$ cat config.mk
export PLATFORM = asap7
export DESIGN_NAME = seg7_scan_driver
export DESIGN_NICKNAME = d
export VERILOG_FILES = /design/src/rtl/seg7_scan_driver.sv
export SDC_FILE = /design/constraint.sdc
export NUM_CORES = 1
export LEC_CHECK = 0
export BUFFER_PORTS_ARGS = -buffer_cell BUFx4_ASAP7_75t_R
export CAP_MARGIN = 10
export CORE_MARGIN = 0.75
export CORE_UTILIZATION = 60
export CORNER = TC
export DETAILED_ROUTE_END_ITERATION = 6
export PLACE_DENSITY = 0.82
export SLEW_MARGIN = 20
export SYNTH_ARGS = -nofsm -noshare
export SYNTH_HDL_FRONTEND = slang
export SYNTH_SLANG_ARGS = --single-unit
$ cat constraint.sdc
# times in ps, capacitances in fF
create_clock -name clk100MHz -period 380 [get_ports clk100MHz]
set_input_delay 19 -clock clk100MHz [delete_from_list [all_inputs] [get_ports clk100MHz]]
set_output_delay 19 -clock clk100MHz [all_outputs]
set_load 10 [all_outputs]
$ cat src/rtl/seg7_scan_driver.sv
// Purpose: scans four BCD digits onto a common-anode 7-segment display, with colon, blink and blanking.
// Latency: one registered cycle from scan index/shadow digits to an/seg/dp; inputs are latched once per frame.
// Backpressure: none (free-running display sink). Optional macro LEADING_ZERO_BLANK_EN blanks leading minutes zeros.
module seg7_scan_driver #(
    parameter int REFRESH_DIV = 100000,
    parameter int BLINK_DIV   = 50000000
) (
    input  logic       clk100MHz,
    input  logic       rst_n,
    input  logic [3:0] tenmin,
    input  logic [3:0] onemin,
    input  logic [3:0] tensec,
    input  logic [3:0] onesec,
    input  logic       display_en,
    input  logic       blink_en,
    input  logic       colon_en,
    output logic [3:0] an,
    output logic [6:0] seg,
    output logic       dp,
    output logic       frame_tick
);

    localparam int RW = (REFRESH_DIV > 2) ? $clog2(REFRESH_DIV) : 1;
    localparam int BW = (BLINK_DIV > 2) ? $clog2(BLINK_DIV) : 1;

    logic [RW-1:0] refresh_cnt;
    logic [1:0]    scan_idx;
    logic [BW-1:0] blink_cnt;
    logic          blink_phase;
    logic [3:0]    sh3, sh2, sh1, sh0;
    logic          slot_tick;
    logic [3:0]    sel_digit;
    logic          dark;
    logic          blank_sel;

    assign slot_tick = (refresh_cnt == RW'(REFRESH_DIV - 1));

    function automatic logic [6:0] dec7(input logic [3:0] d);
        case (d)
            4'd0:    dec7 = 7'b1000000;
            4'd1:    dec7 = 7'b1111001;
            4'd2:    dec7 = 7'b0100100;
            4'd3:    dec7 = 7'b0110000;
            4'd4:    dec7 = 7'b0011001;
            4'd5:    dec7 = 7'b0010010;
            4'd6:    dec7 = 7'b0000010;
            4'd7:    dec7 = 7'b1111000;
            4'd8:    dec7 = 7'b0000000;
            4'd9:    dec7 = 7'b0010000;
            default: dec7 = 7'b0111111;
        endcase
    endfunction

    // Shadow digits only change at the end of position 3, so a frame never tears.
    always_ff @(posedge clk100MHz or negedge rst_n) begin
        if (!rst_n) begin
            refresh_cnt <= '0;
            scan_idx    <= 2'd0;
            frame_tick  <= 1'b0;
            sh3         <= 4'd0;
            sh2         <= 4'd0;
            sh1         <= 4'd0;
            sh0         <= 4'd0;
        end else begin
            frame_tick <= 1'b0;
            if (slot_tick) begin
                refresh_cnt <= '0;
                scan_idx    <= scan_idx + 2'd1;
                if (scan_idx == 2'd3) begin
                    sh3        <= tenmin;
                    sh2        <= onemin;
                    sh1        <= tensec;
                    sh0        <= onesec;
                    frame_tick <= 1'b1;
                end
            end else begin
                refresh_cnt <= refresh_cnt + RW'(1);
            end
        end
    end

    // Counter held and phase forced visible while blinking is off.
    always_ff @(posedge clk100MHz or negedge rst_n) begin
        if (!rst_n) begin
            blink_cnt   <= '0;
            blink_phase <= 1'b1;
        end else if (!blink_en) begin
            blink_cnt   <= '0;
            blink_phase <= 1'b1;
        end else if (blink_cnt == BW'(BLINK_DIV - 1)) begin
            blink_cnt   <= '0;
            blink_phase <= ~blink_phase;
        end else begin
            blink_cnt <= blink_cnt + BW'(1);
        end
    end

    always_comb begin
        case (scan_idx)
            2'd0:    sel_digit = sh0;
            2'd1:    sel_digit = sh1;
            2'd2:    sel_digit = sh2;
            default: sel_digit = sh3;
        endcase
        dark = !display_en || (blink_en && !blink_phase);
`ifdef LEADING_ZERO_BLANK_EN
        blank_sel = ((scan_idx == 2'd3) && (sh3 == 4'd0)) ||
                    ((scan_idx == 2'd2) && (sh3 == 4'd0) && (sh2 == 4'd0));
`else
        blank_sel = 1'b0;
`endif
    end

    always_ff @(posedge clk100MHz or negedge rst_n) begin
        if (!rst_n) begin
            an  <= 4'b1111;
            seg <= 7'b1111111;
            dp  <= 1'b1;
        end else begin
            an  <= (dark || blank_sel) ? 4'b1111 : ~(4'b0001 << scan_idx);
            seg <= dec7(sel_digit);
            dp  <= !(colon_en && (scan_idx == 2'd2) && !dark && !blank_sel);
        end
    end

endmodule

$ cat asap7_excerpts/config.mk
# Excerpt of asap7/config.mk
# The design's config.mk overrides what is set with ?=.
export DONT_USE_CELLS          = *x1p*_ASAP7* *xp*_ASAP7*
export DONT_USE_CELLS          += SDF* ICG*
export IO_PLACER_H             ?= M4
export IO_PLACER_V             ?= M5
export PLACE_DENSITY ?= 0.60
export MIN_ROUTING_LAYER       ?= M2
export MIN_CLK_ROUTING_LAYER   ?= M4
export MAX_ROUTING_LAYER       ?= M7
$ cat asap7_excerpts/tech.lef
# Excerpt of asap7/lef/asap7_tech_1x_201209.lef
LAYER M1
  TYPE ROUTING ;
  DIRECTION VERTICAL ;
  PITCH 0.036 ;
  WIDTH 0.018 ;
END M1
LAYER M2
  TYPE ROUTING ;
  DIRECTION HORIZONTAL ;
  WIDTH 0.018 ;
  PITCH 0.045 0.036 ;
END M2
LAYER M3
  TYPE ROUTING ;
  DIRECTION VERTICAL ;
  PITCH 0.036 ;
  WIDTH 0.018 ;
END M3
LAYER M4
  TYPE ROUTING ;
  DIRECTION HORIZONTAL ;
  PITCH 0.048 ;
  WIDTH 0.024 ;
END M4
LAYER M5
  TYPE ROUTING ;
  DIRECTION VERTICAL ;
  PITCH 0.048 ;
  WIDTH 0.024 ;
END M5
LAYER M6
  TYPE ROUTING ;
  DIRECTION HORIZONTAL ;
  PITCH 0.064 ;
  WIDTH 0.032 ;
END M6
LAYER M7
  TYPE ROUTING ;
  DIRECTION VERTICAL ;
  PITCH 0.064 ;
  WIDTH 0.032 ;
  TYPE ROUTING ;
  DIRECTION VERTICAL ;
END M7
# Excerpt of asap7/lef/asap7sc7p5t_28_R_1x_220121a.lef
SITE asap7sc7p5t
  CLASS CORE ;
  SIZE 0.054 BY 0.270 ;
END asap7sc7p5t
$ cat asap7_excerpts/setRC.tcl
# Excerpt of asap7/setRC.tcl
# Resistance in kohm and capacitance in fF, per um of wire. Final timing uses extracted values instead.
set_layer_rc -layer M2 -resistance 4.62311E-02 -capacitance 1.84542E-01
set_layer_rc -layer M3 -resistance 3.63251E-02 -capacitance 1.53955E-01
set_layer_rc -layer M4 -resistance 2.03083E-02 -capacitance 1.89434E-01
set_layer_rc -layer M5 -resistance 1.93005E-02 -capacitance 1.71593E-01
set_layer_rc -layer M6 -resistance 1.18619E-02 -capacitance 1.76146E-01
set_layer_rc -layer M7 -resistance 1.25311E-02 -capacitance 1.47030E-01
set_wire_rc -signal -resistance 3.23151E-02 -capacitance 1.73323E-01
set_wire_rc -clock -resistance 5.13971E-02 -capacitance 1.44549E-01
$ cat asap7_excerpts/cells.lib
/* An excerpt, not the whole library; the values are those that the flow read. It holds, for a
   selection of cell families, the type with the most instances after synthesis of the first run.
   Some cells of the worst setup path after synthesis of the first run are included. Some of that
   path's arcs have their delay table, with only the index points near the path's slews and loads.
   Where several tables fit an arc's edges, the slowest sets its delay; tables that set no delay on
   this path are left out. Units and nominal conditions, the same in each file, are given once.
   Other cells, attributes and tables are omitted. */
/* asap7/lib/NLDM/asap7sc7p5t_INVBUF_RVT_TT_nldm_220122.lib.gz */
library (asap7sc7p5t_INVBUF_RVT_TT_nldm_211120) {
  delay_model : table_lookup;
  capacitive_load_unit (1,ff);
  leakage_power_unit : "1pW";
  time_unit : "1ps";
  voltage_unit : "1V";
  nom_temperature : 25;
  nom_voltage : 0.7;
  operating_conditions (PVT_0P7V_25C) {
    process : 1;
    temperature : 25;
    voltage : 0.7;
  }
  lu_table_template (delay_template_7x7_x1) {
    variable_1 : input_net_transition;
    variable_2 : total_output_net_capacitance;
  }
  cell (BUFx3_ASAP7_75t_R) {
    area : 0.08748;
    pin (Y) {
      direction : output;
      function : "A";
      max_capacitance : 92.16;
      timing () {
        related_pin : "A";
        timing_sense : positive_unate;
        timing_type : combinational;
        cell_fall (delay_template_7x7_x1) {
          index_1 ("5, 10, 20");
          index_2 ("2.88, 5.76, 11.52");
          values ( \
            "18.8667, 22.6254, 29.2754", \
            "20.5664, 24.3236, 30.9962", \
            "24.2364, 27.9728, 34.4761" \
          );
        }
      }
    }
    pin (A) {
      direction : input;
      capacitance : 0.62959;
    }
  }
  cell (INVx1_ASAP7_75t_R) {
    area : 0.04374;
    leakage_power () {
      value : 51.1588;
    }
    pin (Y) {
      direction : output;
      function : "!A";
      max_capacitance : 46.08;
    }
    pin (A) {
      direction : input;
      capacitance : 0.619928;
    }
  }
}
/* asap7/lib/NLDM/asap7sc7p5t_OA_RVT_TT_nldm_211120.lib.gz */
library (asap7sc7p5t_OA_RVT_TT_nldm_211120) {
  cell (OA21x2_ASAP7_75t_R) {
    area : 0.10206;
    leakage_power () {
      value : 177.822;
    }
    pin (Y) {
      direction : output;
      function : "(A1 * B) + (A2 * B)";
      max_capacitance : 92.16;
    }
    pin (A1) {
      direction : input;
      capacitance : 0.554684;
    }
    pin (A2) {
      direction : input;
      capacitance : 0.584891;
    }
    pin (B) {
      direction : input;
      capacitance : 0.572654;
    }
  }
}
/* asap7/lib/NLDM/asap7sc7p5t_SEQ_RVT_TT_nldm_220123.lib */
library (asap7sc7p5t_SEQ_RVT_TT_nldm_220123) {
  cell (DFFASRHQNx1_ASAP7_75t_R) {
    area : 0.37908;
    leakage_power () {
      value : 288.555;
    }
    pin (QN) {
      direction : output;
      function : "IQN";
      max_capacitance : 46.08;
    }
    pin (CLK) {
      direction : input;
      capacitance : 0.462899;
    }
    pin (D) {
      direction : input;
      capacitance : 0.561679;
    }
    pin (RESETN) {
      direction : input;
      capacitance : 0.73979;
    }
    pin (SETN) {
      direction : input;
      capacitance : 1.07945;
    }
    ff (IQN,IQNN) {
      clear : "!SETN";
      clocked_on : "CLK";
      next_state : "!D";
      preset : "!RESETN";
    }
  }
}
/* asap7/lib/NLDM/asap7sc7p5t_SIMPLE_RVT_TT_nldm_211120.lib.gz */
library (asap7sc7p5t_SIMPLE_RVT_TT_nldm_211120) {
  lu_table_template (delay_template_7x7_x1) {
    variable_1 : input_net_transition;
    variable_2 : total_output_net_capacitance;
  }
  cell (AND2x4_ASAP7_75t_R) {
    area : 0.1458;
    pin (Y) {
      direction : output;
      function : "(A * B)";
      max_capacitance : 184.32;
      timing () {
        related_pin : "B";
        timing_sense : positive_unate;
        timing_type : combinational;
        cell_rise (delay_template_7x7_x1) {
          index_1 ("10, 20");
          index_2 ("2.88, 5.76");
          values ( \
            "20.1789, 23.7591", \
            "23.3771, 26.9482" \
          );
        }
      }
    }
    pin (A) {
      direction : input;
      capacitance : 1.02282;
    }
    pin (B) {
      direction : input;
      capacitance : 0.986417;
    }
  }
  cell (NAND2x1_ASAP7_75t_R) {
    area : 0.08748;
    leakage_power () {
      value : 91.2355;
    }
    pin (Y) {
      direction : output;
      function : "(!A) + (!B)";
      max_capacitance : 46.08;
    }
    pin (A) {
      direction : input;
      capacitance : 0.990183;
    }
    pin (B) {
      direction : input;
      capacitance : 0.990331;
    }
  }
  cell (OR3x1_ASAP7_75t_R) {
    area : 0.08748;
    leakage_power () {
      value : 98.7865;
    }
    pin (Y) {
      direction : output;
      function : "(A) + (B) + (C)";
      max_capacitance : 46.08;
    }
    pin (A) {
      direction : input;
      capacitance : 0.591509;
    }
    pin (B) {
      direction : input;
      capacitance : 0.553062;
    }
    pin (C) {
      direction : input;
      capacitance : 0.553348;
    }
  }
  cell (OR5x1_ASAP7_75t_R) {
    area : 0.11664;
    pin (Y) {
      direction : output;
      function : "(A) + (B) + (C) + (D) + (E)";
      max_capacitance : 46.08;
      timing () {
        related_pin : "D";
        timing_sense : positive_unate;
        timing_type : combinational;
        cell_fall (delay_template_7x7_x1) {
          index_1 ("20, 40, 80");
          index_2 ("0.72, 1.44");
          values ( \
            "47.8468, 52.3726", \
            "51.3961, 55.9351", \
            "56.8545, 61.5112" \
          );
        }
      }
    }
    pin (A) {
      direction : input;
      capacitance : 0.516661;
    }
    pin (B) {
      direction : input;
      capacitance : 0.469667;
    }
    pin (C) {
      direction : input;
      capacitance : 0.468006;
    }
    pin (D) {
      direction : input;
      capacitance : 0.468636;
    }
    pin (E) {
      direction : input;
      capacitance : 0.505944;
    }
  }
  cell (XOR2x2_ASAP7_75t_R) {
    area : 0.16038;
    pin (Y) {
      direction : output;
      function : "(A * !B) + (!A * B)";
      max_capacitance : 92.16;
      timing () {
        related_pin : "B";
        timing_sense : negative_unate;
        timing_type : combinational;
        when : "A";
        cell_rise (delay_template_7x7_x1) {
          index_1 ("20, 40");
          index_2 ("1.44, 2.88");
          values ( \
            "37.7394, 41.5295", \
            "43.6157, 47.4716" \
          );
        }
      }
    }
    pin (A) {
      direction : input;
      capacitance : 0.920837;
    }
    pin (B) {
      direction : input;
      capacitance : 0.972031;
    }
  }
}
Word-level counts from Yosys, hierarchy flattened. Memories as Yosys holds them, arrays and structs flattened. A register that Yosys moved wholly into a read port is not among the register bits. Index checks and enable logic that the tools add are counted.

Flip-flop bits (word level): 68. Bits in latches: 0. RAM bits: 0. Bits in read-only memories: 112. Input port bits: 21. Output and inout port bits: 13. Memories: 1.

Memory list: (name not given) (words 16, bits a word 7, rd ports 1, clocked after Yosys merged registers in 1, wr ports 0, line 39) `case (d)`.

Add/subtract/negate cells: 3. Multiply operators: 0. Divide/modulo/power cells: 0. $lt $le $gt $ge: 0. Eq/ne operators: 6. Shifts and indexed selects: 1. Multiplexer cells: 9. Bitwise gates (word level): 2. Reductions and logical operators: 11.

Operators by type and width (number): $mux W26 (2); $add A26 B1 Y26 const B (1); $eq A26 B26 Y1 const B (1); $add A17 B1 Y17 const B (1); $eq A17 B17 Y1 const B (1); $mux W17 (1); $pmux W4 S3 (1); $logic_not A1 Y1 (5); $eq A2 B2 Y1 const B (2); $mux W1 (4); $mux W4 (1); $not A4 Y4 (1); $shl A1 B2 Y4 const A (1); $logic_and A1 B1 Y1 (3); $add A2 B1 Y2 const B (1); $eq A2 B1 Y1 const B (1); $logic_not A2 Y1 (1); $ne A2 B1 Y1 const B (1); $reduce_and A2 Y1 (1); $logic_or A1 B1 Y1 (1); $not A1 Y1 (1).

Longest topological paths before layout. Gate-level depths: netlist of the first run.

Depth after elaboration: 6. Mapped depth: 7. Mapped depth without buffers: 5.

Worst setup path after synthesis of the first run. No wires, ideal clock.

Kind: flip-flop to flip-flop. Start: register refresh_cnt[0]. End: register refresh_cnt[16]. Setup time: 18.6 ps. Arrival: 293.1 ps. Slack: 68.3 ps. Cell stages (with the launch flop): 7. Buffers on the path: 1. Path through: DFFASRHQNx1 OR5x1 BUFx3 OR3x1 OR5x1 XOR2x2 AND2x4.

Longest elaborated chain between the ends: 2. Elaborated cells between the ends (all ways): 3. Those cells by class: add/sub (1); eq/ne (1); mux (1).

RTL lines: start: declaration (line 26) `logic [RW-1:0] refresh_cnt;`; start signal: assignment (line 77) `refresh_cnt <= refresh_cnt + RW'(1);`; $add A17 B1 Y17 / $eq A17 B17 Y1 (equally long branches) (line 77, 36); $mux W17 * (line 66) `if (slot_tick) begin`.

Every way passes the cells marked *; elsewhere a longest branch is shown, timed or not. A chain may end at the register's enable or synchronous reset.

Worst setup path in the final report of the first run. Ends and elaborated chain as after synthesis.

The excerpt's cells in the synthesized netlist of the first run.
Instances and area: DFFASRHQNx1 (number 75, total area 28.431 um^2); NAND2x1 (number 37, total area 3.237 um^2); INVx1 (number 33, total area 1.443 um^2); OR3x1 (number 24, total area 2.100 um^2); OA21x2 (number 21, total area 2.143 um^2); XOR2x2 (number 11, total area 1.764 um^2); OR5x1 (number 5, total area 0.583 um^2); BUFx3 (number 3, total area 0.262 um^2); AND2x4 (number 1, total area 0.146 um^2); other types (21) (number 128, total area 12.860 um^2); all cells (number 338, total area 52.969 um^2).

Slew, load and delay along the worst setup path after synthesis of the first run. No wires, ideal clock.

Kind: flip-flop to flip-flop. Launch clock arrival: 0.0 ps.

Arcs: DFFASRHQNx1 (pins CLK->QN, edges rise->fall, input transition 0.0 ps, load capacitance 3.50 fF, cell delay 68.4 ps, output arrival 68.4 ps); OR5x1 (pins D->Y, edges fall->fall, input transition 42.1 ps, load capacitance 0.63 fF, cell delay 51.1 ps, output arrival 119.5 ps); BUFx3 (pins A->Y, edges fall->fall, input transition 15.6 ps, load capacitance 4.62 fF, cell delay 24.9 ps, output arrival 144.4 ps); OR3x1 (pins A->Y, edges fall->fall, input transition 15.1 ps, load capacitance 3.32 fF, cell delay 39.3 ps, output arrival 183.7 ps); OR5x1 (pins E->Y, edges fall->fall, input transition 28.9 ps, load capacitance 1.50 fF, cell delay 54.7 ps, output arrival 238.4 ps); XOR2x2 (pins B->Y, edges fall->rise, input transition 22.2 ps, load capacitance 0.99 fF, cell delay 37.2 ps, output arrival 275.6 ps); AND2x4 (pins B->Y, edges rise->rise, input transition 10.8 ps, load capacitance 0.56 fF, cell delay 17.6 ps, output arrival 293.1 ps).

Arrival: 293.1 ps. Data required time: 361.4 ps. Slack: 68.3 ps.

==> metrics.md, run 1 <==
| Metric | Value |
|---|---|
| Layout area overhead | `22.19%` |
| # clock sinks | `75` |
| Status | `finished clean` |
| Clock slew at reported path FFs | `39 ps` |
| CTS Buf Count | `9` |
| CP Capture Type | `flip-flop` |
| PwrDens | `4762 nW/um^2` |
| Reg2reg setup slack | `48 ps` |
| Startpoint Class | `flip-flop` |
| TNS Setup | `0 ps` |
| Seq pwr share | `44.5%` |
| Placer Congestion | `0.5361` |
| Worst path most repeated cell | `OR5x1` |
| WP data arrival | `382 ps` |
| CP Class | `flip-flop to flip-flop` |
| Max-Cap Viols | `0` |
| Residual DRC | `0` |
| Most frequent cells in the layout | `75 x DFFASRHQNx1, 75 x TIEHIx1, 41 x BUFx2, 37 x NAND2x1` |
| Vias per cell | `6.339` |
| Nets@finish | `502` |
| IO buf count | `33` |
| Post_cts resized | `0` |
| Worst stage delay on the critical path | `82 ps` |
| Bufs and invs on worst path | `0` |
| Post-synth top flop | `DFFASRHQNx1` |
| Clock share of power | `47.1%` |
| Share of layout cells above drive strength 1 | `35.19%` |
| Global-route wire length before repair | `1442 um` |
| Power Internal | `0.2072 mW` |
| Maximum clock frequency | `3.013 GHz` |
| Psw | `0.1009 mW` |
| Drt pass-1 iters | `4` |
| Number of buffers added for setup after CTS | `0` |
| # setup viols final | `0` |
| GRT Resource Usage Total | `9.052%` |
| Critical path cell sequence | `OR5x1 > OR3x1 > OR5x1 > XOR2x2 > AND2x4` |
| Worst skew pair latency | `65 ps` |
| Post-route ant nets | `0` |
| Maximum root-to-sink buffer count | `2` |
| Clk root buf | `BUFx2` |
| FP Rows | `34` |
| Peak VDD IR | `1.723 mV` |
| Final Hold Fails | `0` |
| Unrepaired setup endpoints after global routing | `false` |
| Slew Limit Fails | `0` |
| CP delay by family, top | `simple AND/OR/NAND/NOR gates` |
| DP Wirelength | `572.9 um` |
| Async S/R FF share, synth | `100.0%` |
| Slew HR | `42.17%` |
| Skew final | `6.504 ps` |
| Average wire per standard cell | `1.500 um` |
| Core Region | `85.76 um^2` |
| Worst path required time | `430 ps` |
| Synth warnings | `1` |
| Slowest CP cell | `DFFASRHQNx1` |
| Synthesized flop and latch total | `75` |
| DIE AREA | `118.7 um^2` |
| Cells after Synth | `338` |
| H-tree Lvls | `3` |
| I/O Pins | `34` |
| Critical Path Fanout Max | `7` |
| Antenna fix cells | `0` |
| Worst Max-Slew Pin Slew | `185.1 ps` |
| Vias in the first global route | `3,455` |
| Pwr Total | `0.3082 mW` |
| Switching share of total power | `32.75%` |
| Sequential fraction of the synthesis area | `53.67%` |
| Tcrit/Tclk final | `87.33%` |
| Overall die width | `10.90 um` |
| Static Leak | `50.47 nW` |
| Initial core utilization | `61.76%` |
| Initial DRC Count | `78` |
| Placed cell area | `60.78 um^2` |
| Syn Std Cell Area | `52.97 um^2` |
| Fin crit period | `331.9 ps` |
| Die H | `10.90 um` |
| Final instance area | `64.72 um^2` |
| Number of distinct library cells after synthesis | `30` |
| Vias | `3,512` |
| Min-delay worst type | `primary input to flip-flop` |
| Comb pwr share | `8.4%` |
| Synthesized area per cell | `0.1567 um^2` |
| DRT Wirelength | `831 um` |
| Largest net degree at the start of global routing | `76` |
| Remaining Overflow, GRT | `0` |
| CTS tree | `done` |
final timing paths:
| kind | start | endpoint | cells past startpoint |
|---|---|---|---|
| min in group asynchronous | rst_n | sh1[3]$_DFFE_PN0P_ | 3 |
| min reg2reg | refresh_cnt[0]$_DFF_PN0_ | refresh_cnt[0]$_DFF_PN0_ | 0 |
| max | refresh_cnt[0]$_DFF_PN0_ | refresh_cnt[16]$_DFF_PN0_ | 5 |
| min | tenmin[3] | sh3[3]$_DFFE_PN0P_ | 4 |
| max reg2reg | refresh_cnt[0]$_DFF_PN0_ | refresh_cnt[16]$_DFF_PN0_ | 5 |
| max in group asynchronous | rst_n | an[1]$_DFF_PN1_ | 3 |
cell families (layout without fill, tap and decap cells):
family | after synthesis | count (layout) | share of synthesized area (%)
compound gates | 51 | 51 | 10.54
xor+xnor | 15 | 15 | 4.542
buf+inv | 43 | 117 | 4.789
flops | 75 | 75 | 53.67
other cells | 1 | 75 | 0.08258
simple gates | 153 | 153 | 26.37
layer usage:
metal | global-route usage (%) | up-vias | wire length [um]
M4 | 2.308 | 35 | 71
M5 | 3.203 | 0 | 25
M6 | 0 | 0 | 0
M1 | - | 1347 | -
M3 | 18.83 | 180 | 434
M2 | 19.96 | 1950 | 299
M7 | 0 | - | 0
through the flow:
step,worst slack (ps),util (%),cells,hold WS (ps)
2_1_floorplan,68.26,-,412,-7.668
3_3_place_gp,58.88,70.88,506,53.57
3_5_place_dp,54.79,70.88,506,53.77
4_1_cts,47.99,75.38,553,1.730
5_1_grt,39.43,75.47,554,3.128
6_report,48.14,75.47,554,7.968
flip-flops by register name, summed over array words and instances, names as in the netlist:
register and count:
blink_cnt 26, an 4, blink_phase 1, sh1 4
sh0 4, sh3 4, scan_idx 2, dp 1
frame_tick 1, sh2 4, refresh_cnt 17, seg 7
layout make-up:
cell class / instances / area [um^2]
Sequential cell: 75 / 28.43
Multi-Input combinational cell: 219 / 21.96
Fill cell: 421 / 21.04
Timing Repair Buffer: 67 / 5.934
Tie cell: 75 / 3.281
Tap cell: 68 / 1.983
Inverter: 34 / 1.531
Clock buffer: 12 / 1.239
Clock inverter: 4 / 0.3645
power by group through the flow:
stage | Combinational (mW) | Sequential (mW) | Clock [mW]
floorplan | 0.00940 | 0.142 | 0
global placement | 0.0200 | 0.142 | 0
detailed placement | 0.0202 | 0.142 | 0
CTS | 0.0256 | 0.137 | 0.146
global route | 0.0278 | 0.137 | 0.153
finish | 0.0259 | 0.137 | 0.145
worst reg2reg max path: cells and delay by family, from the launching register on:
family	cells	stage delay (ps)
AND/OR/NAND/NOR	4	198
flip-flops	1	82
XOR/XNOR	1	38
synthesized netlist by cell type, types with 2 or more instances:
cell | instances | area (um^2)
OR4x1 | 17 | 1.735
BUFx3 | 3 | 0.2624
OR3x1 | 24 | 2.100
OR2x2 | 23 | 2.012
DFFASRHQNx1 | 75 | 28.43
NOR2x1 | 8 | 0.6998
OAI21x1 | 12 | 1.400
AOI21x1 | 2 | 0.2333
XNOR2x2 | 4 | 0.6415
OA211x2 | 10 | 1.166
INVx1 | 33 | 1.443
AO21x1 | 4 | 0.3499
XOR2x2 | 11 | 1.764
OR5x1 | 5 | 0.5832
BUFx2 | 3 | 0.2187
AND3x2 | 3 | 0.3062
AND3x1 | 20 | 1.750
OA21x2 | 21 | 2.143
NAND2x1 | 37 | 3.237
AND2x2 | 13 | 1.137
what timing repair did:
item | CTS | global route
endpoints found under the setup margin | 0 | 0
endpoints found under the hold margin | 94 | 1
hold buffers | 31 | 1
Note: power is estimated with default switching activity, not from simulation.
==> inputs of run 2 (changes only) <==
- PLACE_DENSITY: 0.82 -> 0.89
==> metrics.md, run 2 (synthesis gave the netlist of run 1 again) <==
| Metric | Value |
|---|---|
| Largest net degree at the start of global routing | `76 (unchanged)` |
| Initial DRC Count | `105 (+35%)` |
| Pwr Total | `0.2997 mW (-2.7%)` |
| Skew final | `7.822 ps (+1.318 ps)` |
| Reg2reg start | `refresh_cnt[0]$_DFF_PN0_` |
| Slowest CP cell | `DFFASRHQNx1` |
| Placer Congestion | `0.5501 (+2.6%)` |
| I/O Pins | `34 (unchanged)` |
| Post-route ant nets | `0 (unchanged)` |
| WP data arrival | `384 ps (+2 ps)` |
| Critical Path Sink | `refresh_cnt[16]$_DFF_PN0_` |
| Placed cell area | `60.73 um^2 (about the same)` |
| Critical path cell sequence | `OR5x1 > OR3x1 > OR5x1 > XOR2x2 > AND2x4` |
| CP Class | `flip-flop to flip-flop` |
| CP Capture Type | `flip-flop` |
| Drt pass-1 iters | `4 (unchanged)` |
| Largest register FFs | `26 (unchanged)` |
| Antenna fix cells | `0 (unchanged)` |
| Residual DRC | `0 (unchanged)` |
| Slew Limit Fails | `0 (unchanged)` |
| Startpoint Class | `flip-flop` |
| Bufs and invs on worst path | `0 (unchanged)` |
| Cells on worst reg2reg path | `5 (unchanged)` |
| # setup viols final | `0 (unchanged)` |
| Clock slew at reported path FFs | `38 ps (about the same)` |
| Min-delay worst type | `primary input to asynchronous set/reset pin` |
| GRT Resource Usage Total | `9.134% (+0.082 points)` |
| DP Wirelength | `574.5 um (+0.28%)` |
| Slew HR | `35.86% (-6.3 points)` |
| CTS Buf Count | `9 (unchanged)` |
| Reg with most FFs | `blink_cnt` |
| Hold_ws | `7.359 ps (-0.6086 ps)` |
| Max-Cap Viols | `0 (unchanged)` |
| Tcrit/Tclk final | `88.02% (+0.69 points)` |
| CP delay by family, top | `simple AND/OR/NAND/NOR gates` |
| Worst path most repeated cell | `OR5x1` |
| Reg-to-Reg End | `refresh_cnt[16]$_DFF_PN0_` |
| Fill count | `396 (-5.9%)` |
| Post_cts resized | `0 (unchanged)` |
| Placed cells | `506 (unchanged)` |
| Most frequent cells in the layout | `75 x DFFASRHQNx1, 75 x TIEHIx1, 41 x BUFx2, 37 x NAND2x1` |
| Vias in the first global route | `3,357 (-2.8%)` |
| Status | `finished clean` |
| FP Rows | `34 (unchanged)` |
| Vias per cell | `6.339 (unchanged)` |
| Final instance area | `64.53 um^2 (-0.29%)` |
| Setup ws final | `45.54 ps (-2.605 ps)` |
| Static Leak | `50.05 nW (-0.84%)` |
| TNS Setup | `0 ps (unchanged)` |
| Clk root buf | `BUFx2` |
| Critical Path Fanout Max | `7 (unchanged)` |
| Die H | `10.90 um (unchanged)` |
| Unrepaired setup endpoints after global routing | `false` |
| Core Region | `85.76 um^2 (unchanged)` |
| Nets@finish | `502 (unchanged)` |
| Worst Max-Slew Pin Slew | `205.3 ps (+20.19 ps)` |
| CTS tree | `done` |
| DRT Wirelength | `832 um (+0.12%)` |
| Worst skew pair latency | `66 ps (about the same)` |
| Reg2reg setup slack | `46 ps (-3 ps)` |
| Vias | `3,512 (unchanged)` |
| Remaining Overflow, GRT | `0 (unchanged)` |
| Finished Layout Cells | `554 (unchanged)` |
| Fin crit period | `334.5 ps (+2.605 ps)` |
| Maximum clock frequency | `2.990 GHz (-0.78%)` |
| Post-place setup slack | `53.11 ps (-1.681 ps)` |
| Biggest registers after layout | `blink_cnt (26), refresh_cnt (17), seg (7)` |
| Layout area overhead | `21.83%` |
| Overall die width | `10.90 um (unchanged)` |
| Post-layout util | `75.25% (-0.22 points)` |
| Peak VDD IR | `2.206 mV (+28%)` |
| Worst Setup SP | `refresh_cnt[0]$_DFF_PN0_` |
| Share of layout cells above drive strength 1 | `35.19% (unchanged)` |
| IO buf count | `33 (unchanged)` |
| Worst path required time | `429 ps (about the same)` |
| PwrDens | `4645 nW/um^2 (-2.5%)` |
| Global-route wire length before repair | `1458 um (+1.1%)` |
| Worst stage delay on the critical path | `83 ps (about the same)` |
| DIE AREA | `118.7 um^2 (unchanged)` |
| Final Hold Fails | `0 (unchanged)` |
| Average wire per standard cell | `1.502 um (+0.12%)` |
| # clock sinks | `75 (unchanged)` |
| WP depth | `5 (unchanged)` |
| Initial core utilization | `61.76% (unchanged)` |
| H-tree Lvls | `3 (unchanged)` |
| Maximum root-to-sink buffer count | `2 (unchanged)` |
-- run 2: changes by cell type in the layout (fill, tap and decap cells not counted), sizes merged --
cell  previous run  this run
BUF             79        78
INV             38        39
-- run 2: per-layer routing --
metal  GRT usage (%)  up-vias  wire [um]
M1                 -     1347          -
M2             21.29     1922        295
M3             18.42      216        434
M4             2.676       27         80
M5             2.403        0         21
M6                 0        0          0
M7                 0        -          0
-- run 2: how the worst min path moves through the flow --
stage	startpoint	end	cells after the start	slack, ps
floorplan	rst_n	an[0]$_DFF_PN1_	0	-8
global placement	onesec[3]	sh0[3]$_DFFE_PN0P_	2	54
detailed placement	tensec[3]	sh1[3]$_DFFE_PN0P_	2	54
CTS	rst_n	sh1[3]$_DFFE_PN0P_	2	2
global route	tenmin[0]	sh3[0]$_DFFE_PN0P_	4	3
finish	rst_n	sh1[3]$_DFFE_PN0P_	3	7
-- run 2: what timing repair did --
action,in CTS,in global routing
setup buffers,0,0
endpoints found under the hold margin,94,14
hold buffers,31,1
-- run 2: power breakdown --
group          internal [mW]  switching [mW]
logic                 0.0110          0.0150
registers              0.136         0.00104
clock network         0.0519          0.0847
total                  0.199           0.101
-- run 2: final cells by class --
cell class | instances | area, um^2 | share of cell area, %
clock buffer | 11 | 1.064 | 1.649
tie | 75 | 3.281 | 5.084
multi-input combinational | 219 | 21.96 | 34.03
inverter | 34 | 1.531 | 2.372
clock inverter | 5 | 0.4082 | 0.6326
timing repair buffer | 67 | 5.876 | 9.105
sequential | 75 | 28.43 | 44.06
tap | 68 | 1.983 | 3.073
-- run 2: worst reg2reg max path: cells and delay by family (launching register included) --
family / cells / stage delay, ps
xor gates and xnor gates: 1 / 38
DFF: 1 / 83
and+or+nand+nor: 4 / 199
==> inputs of run 3 (changes only) <==
- PLACE_DENSITY: 0.89 -> 0.79
- REMOVE_ABC_BUFFERS: default -> 1
==> metrics.md, run 3 (synthesis gave the netlist of run 1 again) <==
| Metric | Value |
|---|---|
| Fill count | `441 (+11%)` |
| Critical Path Fanout Max | `11 (+4)` |
| Average wire per standard cell | `1.505 um (+0.24%)` |
| Worst skew pair latency | `65 ps (about the same)` |
| Post_cts resized | `0 (unchanged)` |
| Worst path required time | `430 ps (about the same)` |
| PwrDens | `4789 nW/um^2 (+3.1%)` |
| Hold worst-path end | `sh2[2]$_DFFE_PN0P_` |
| Unrepaired setup endpoints after global routing | `false` |
| Hold path startpoint | `onemin[2]` |
| Layout area overhead | `22.21%` |
| DIE AREA | `118.7 um^2 (unchanged)` |
| Reg with most FFs | `blink_cnt` |
| M4 WL | `66 um (-18%)` |
| M3 Routed Length | `430 um (-0.92%)` |
| Clock share of power | `47.4% (+1.8 points)` |
| Status | `finished clean` |
| Tcrit/Tclk final | `87.70% (-0.31 points)` |
| Vias per cell | `6.226 (-1.8%)` |
| Static Leak | `50.52 nW (+0.93%)` |
| Pwr Total | `0.3100 mW (+3.4%)` |
| Maximum root-to-sink buffer count | `2 (unchanged)` |
| Switching share of total power | `32.50% (-1.1 points)` |
| CP Class | `flip-flop to flip-flop` |
| CP Capture Type | `flip-flop` |
| Clock slew at reported path FFs | `39 ps (about the same)` |
| Drt pass-1 iters | `4 (unchanged)` |
| # setup viols final | `0 (unchanged)` |
| Initial core utilization | `61.76% (unchanged)` |
| Max-Cap Viols | `0 (unchanged)` |
| CTS tree | `done` |
| Psw | `0.1007 mW (about the same)` |
| DRT Wirelength | `834 um (+0.24%)` |
| Seq pwr share | `44.2% (-1.5 points)` |
| CTS Buf Count | `9 (unchanged)` |
| WP data arrival | `383 ps (about the same)` |
| Skew final | `7.243 ps (-0.5787 ps)` |
| Largest register FFs | `26 (unchanged)` |
| Vias in the first global route | `3,349 (-0.24%)` |
| FP Rows | `34 (unchanged)` |
| Final instance area | `64.74 um^2 (+0.32%)` |
| Reg2reg start | `blink_cnt[0]$_DFF_PN0_` |
| Initial DRC Count | `78 (-26%)` |
| Overall die width | `10.90 um (unchanged)` |
| Post-layout util | `75.48% (+0.24 points)` |
| Uppermost routed layer | `M5` |
| Peak VDD IR | `1.863 mV (-16%)` |
| Post-place setup slack | `53.10 ps (-0.007100 ps)` |
| Global-route wire length before repair | `1466 um (+0.55%)` |
| Placed cells | `506 (unchanged)` |
| Worst Max-Slew Pin Slew | `189.2 ps (-16.02 ps)` |
| Slew Limit Fails | `0 (unchanged)` |
| Hold Path Depth | `4` |
| Fin crit period | `333.3 ps (-1.190 ps)` |
| Biggest registers after layout | `blink_cnt (26), refresh_cnt (17), seg (7)` |
| Hold_ws | `8.651 ps (+1.291 ps)` |
| TNS Setup | `0 ps (unchanged)` |
| Residual DRC | `0 (unchanged)` |
| Core Region | `85.76 um^2 (unchanged)` |
| Vias | `3,449 (-1.8%)` |
| Final Hold Fails | `0 (unchanged)` |
| Placer Congestion | `0.5256 (-4.5%)` |
| H-tree Lvls | `3 (unchanged)` |
| Startpoint Class | `flip-flop` |
| Reg-to-Reg End | `blink_cnt[18]$_DFF_PN0_` |
| Min-delay worst type | `primary input to flip-flop` |
| # clock sinks | `75 (unchanged)` |
| DP Wirelength | `574.3 um (about the same)` |
| DRT M2 WL | `313 um (+6.1%)` |
| Share of layout cells above drive strength 1 | `35.19% (unchanged)` |
| Placed cell area | `60.78 um^2 (about the same)` |
| IO buf count | `33 (unchanged)` |
| Maximum clock frequency | `3.001 GHz (+0.36%)` |
| Remaining Overflow, GRT | `0 (unchanged)` |
| GRT Resource Usage Total | `9.190% (+0.055 points)` |
| Clk root buf | `BUFx2` |
| Slew HR | `40.86% (+5.0 points)` |
| Die H | `10.90 um (unchanged)` |
| Setup ws final | `46.73 ps (+1.190 ps)` |
| Reg2reg setup slack | `47 ps (about the same)` |
| Post-route ant nets | `0 (unchanged)` |
| Antenna fix cells | `0 (unchanged)` |
| I/O Pins | `34 (unchanged)` |
| Comb pwr share | `8.4% (-0.3 points)` |
| Nets@finish | `502 (unchanged)` |
| Finished Layout Cells | `554 (unchanged)` |
| Most frequent cells in the layout | `75 x DFFASRHQNx1, 75 x TIEHIx1, 41 x BUFx2, 37 x NAND2x1` |
| Largest net degree at the start of global routing | `76 (unchanged)` |
| Cells on worst reg2reg path | `5 (unchanged)` |
| Power Internal | `0.2092 mW (+5.2%)` |
[run 3: power by group through the flow]
stage / Sequential, mW / Clock [mW] / Combinational (mW)
CTS: 0.137 / 0.148 / 0.0255
floorplan: 0.142 / 0 / 0.00860
global route: 0.137 / 0.156 / 0.0277
detailed placement: 0.142 / 0 / 0.0202
finish: 0.137 / 0.147 / 0.0260
global placement: 0.142 / 0 / 0.0201
[run 3: area by class of cell]
type,instances,area [um^2],share of cell area (%)
Tap cell,68,1.983,3.063
Clock inverter,4,0.3499,0.5405
Inverter,34,1.531,2.365
Timing Repair Buffer,67,5.934,9.167
Clock buffer,12,1.268,1.959
Sequential cell,75,28.43,43.92
Tie cell,75,3.281,5.068
Multi-Input combinational cell,219,21.96,33.92
[run 3: worst max-delay path by stage]
stage | slack [ps] | depth (start not counted) | end | start
floorplan | 34 | 5 | sh2[1]$_DFFE_PN0P_ | refresh_cnt[9]$_DFF_PN0_
global placement | 58 | 5 | refresh_cnt[16]$_DFF_PN0_ | refresh_cnt[0]$_DFF_PN0_
detailed placement | 53 | 5 | refresh_cnt[16]$_DFF_PN0_ | refresh_cnt[0]$_DFF_PN0_
CTS | 47 | 5 | refresh_cnt[16]$_DFF_PN0_ | refresh_cnt[0]$_DFF_PN0_
global route | 40 | 5 | blink_cnt[21]$_DFF_PN0_ | blink_cnt[0]$_DFF_PN0_
finish | 47 | 5 | blink_cnt[18]$_DFF_PN0_ | blink_cnt[0]$_DFF_PN0_
[run 3: what timing repair did]
item                                   in CTS  in global routing
endpoints found under the hold margin      94                  1
hold buffers                               31                  1
setup buffers                               0                  0
[run 3: worst max-delay path, cell delays in order (launching register included)]
cell and delay [ps]:
DFFASRHQNx1 84, OR4x1 62, OR3x1 63, OR4x1 56, XNOR2x2 33, AND2x2 19
[run 3: per-layer routing]
| metal | GRT usage, % | up-vias |
|---|---|---|
| M3 | 18.80 | 179 |
| M6 | 0 | 0 |
| M4 | 2.041 | 32 |
| M5 | 2.855 | 0 |
| M2 | 21.31 | 1891 |
| M7 | 0 | - |
| M1 | - | 1347 |
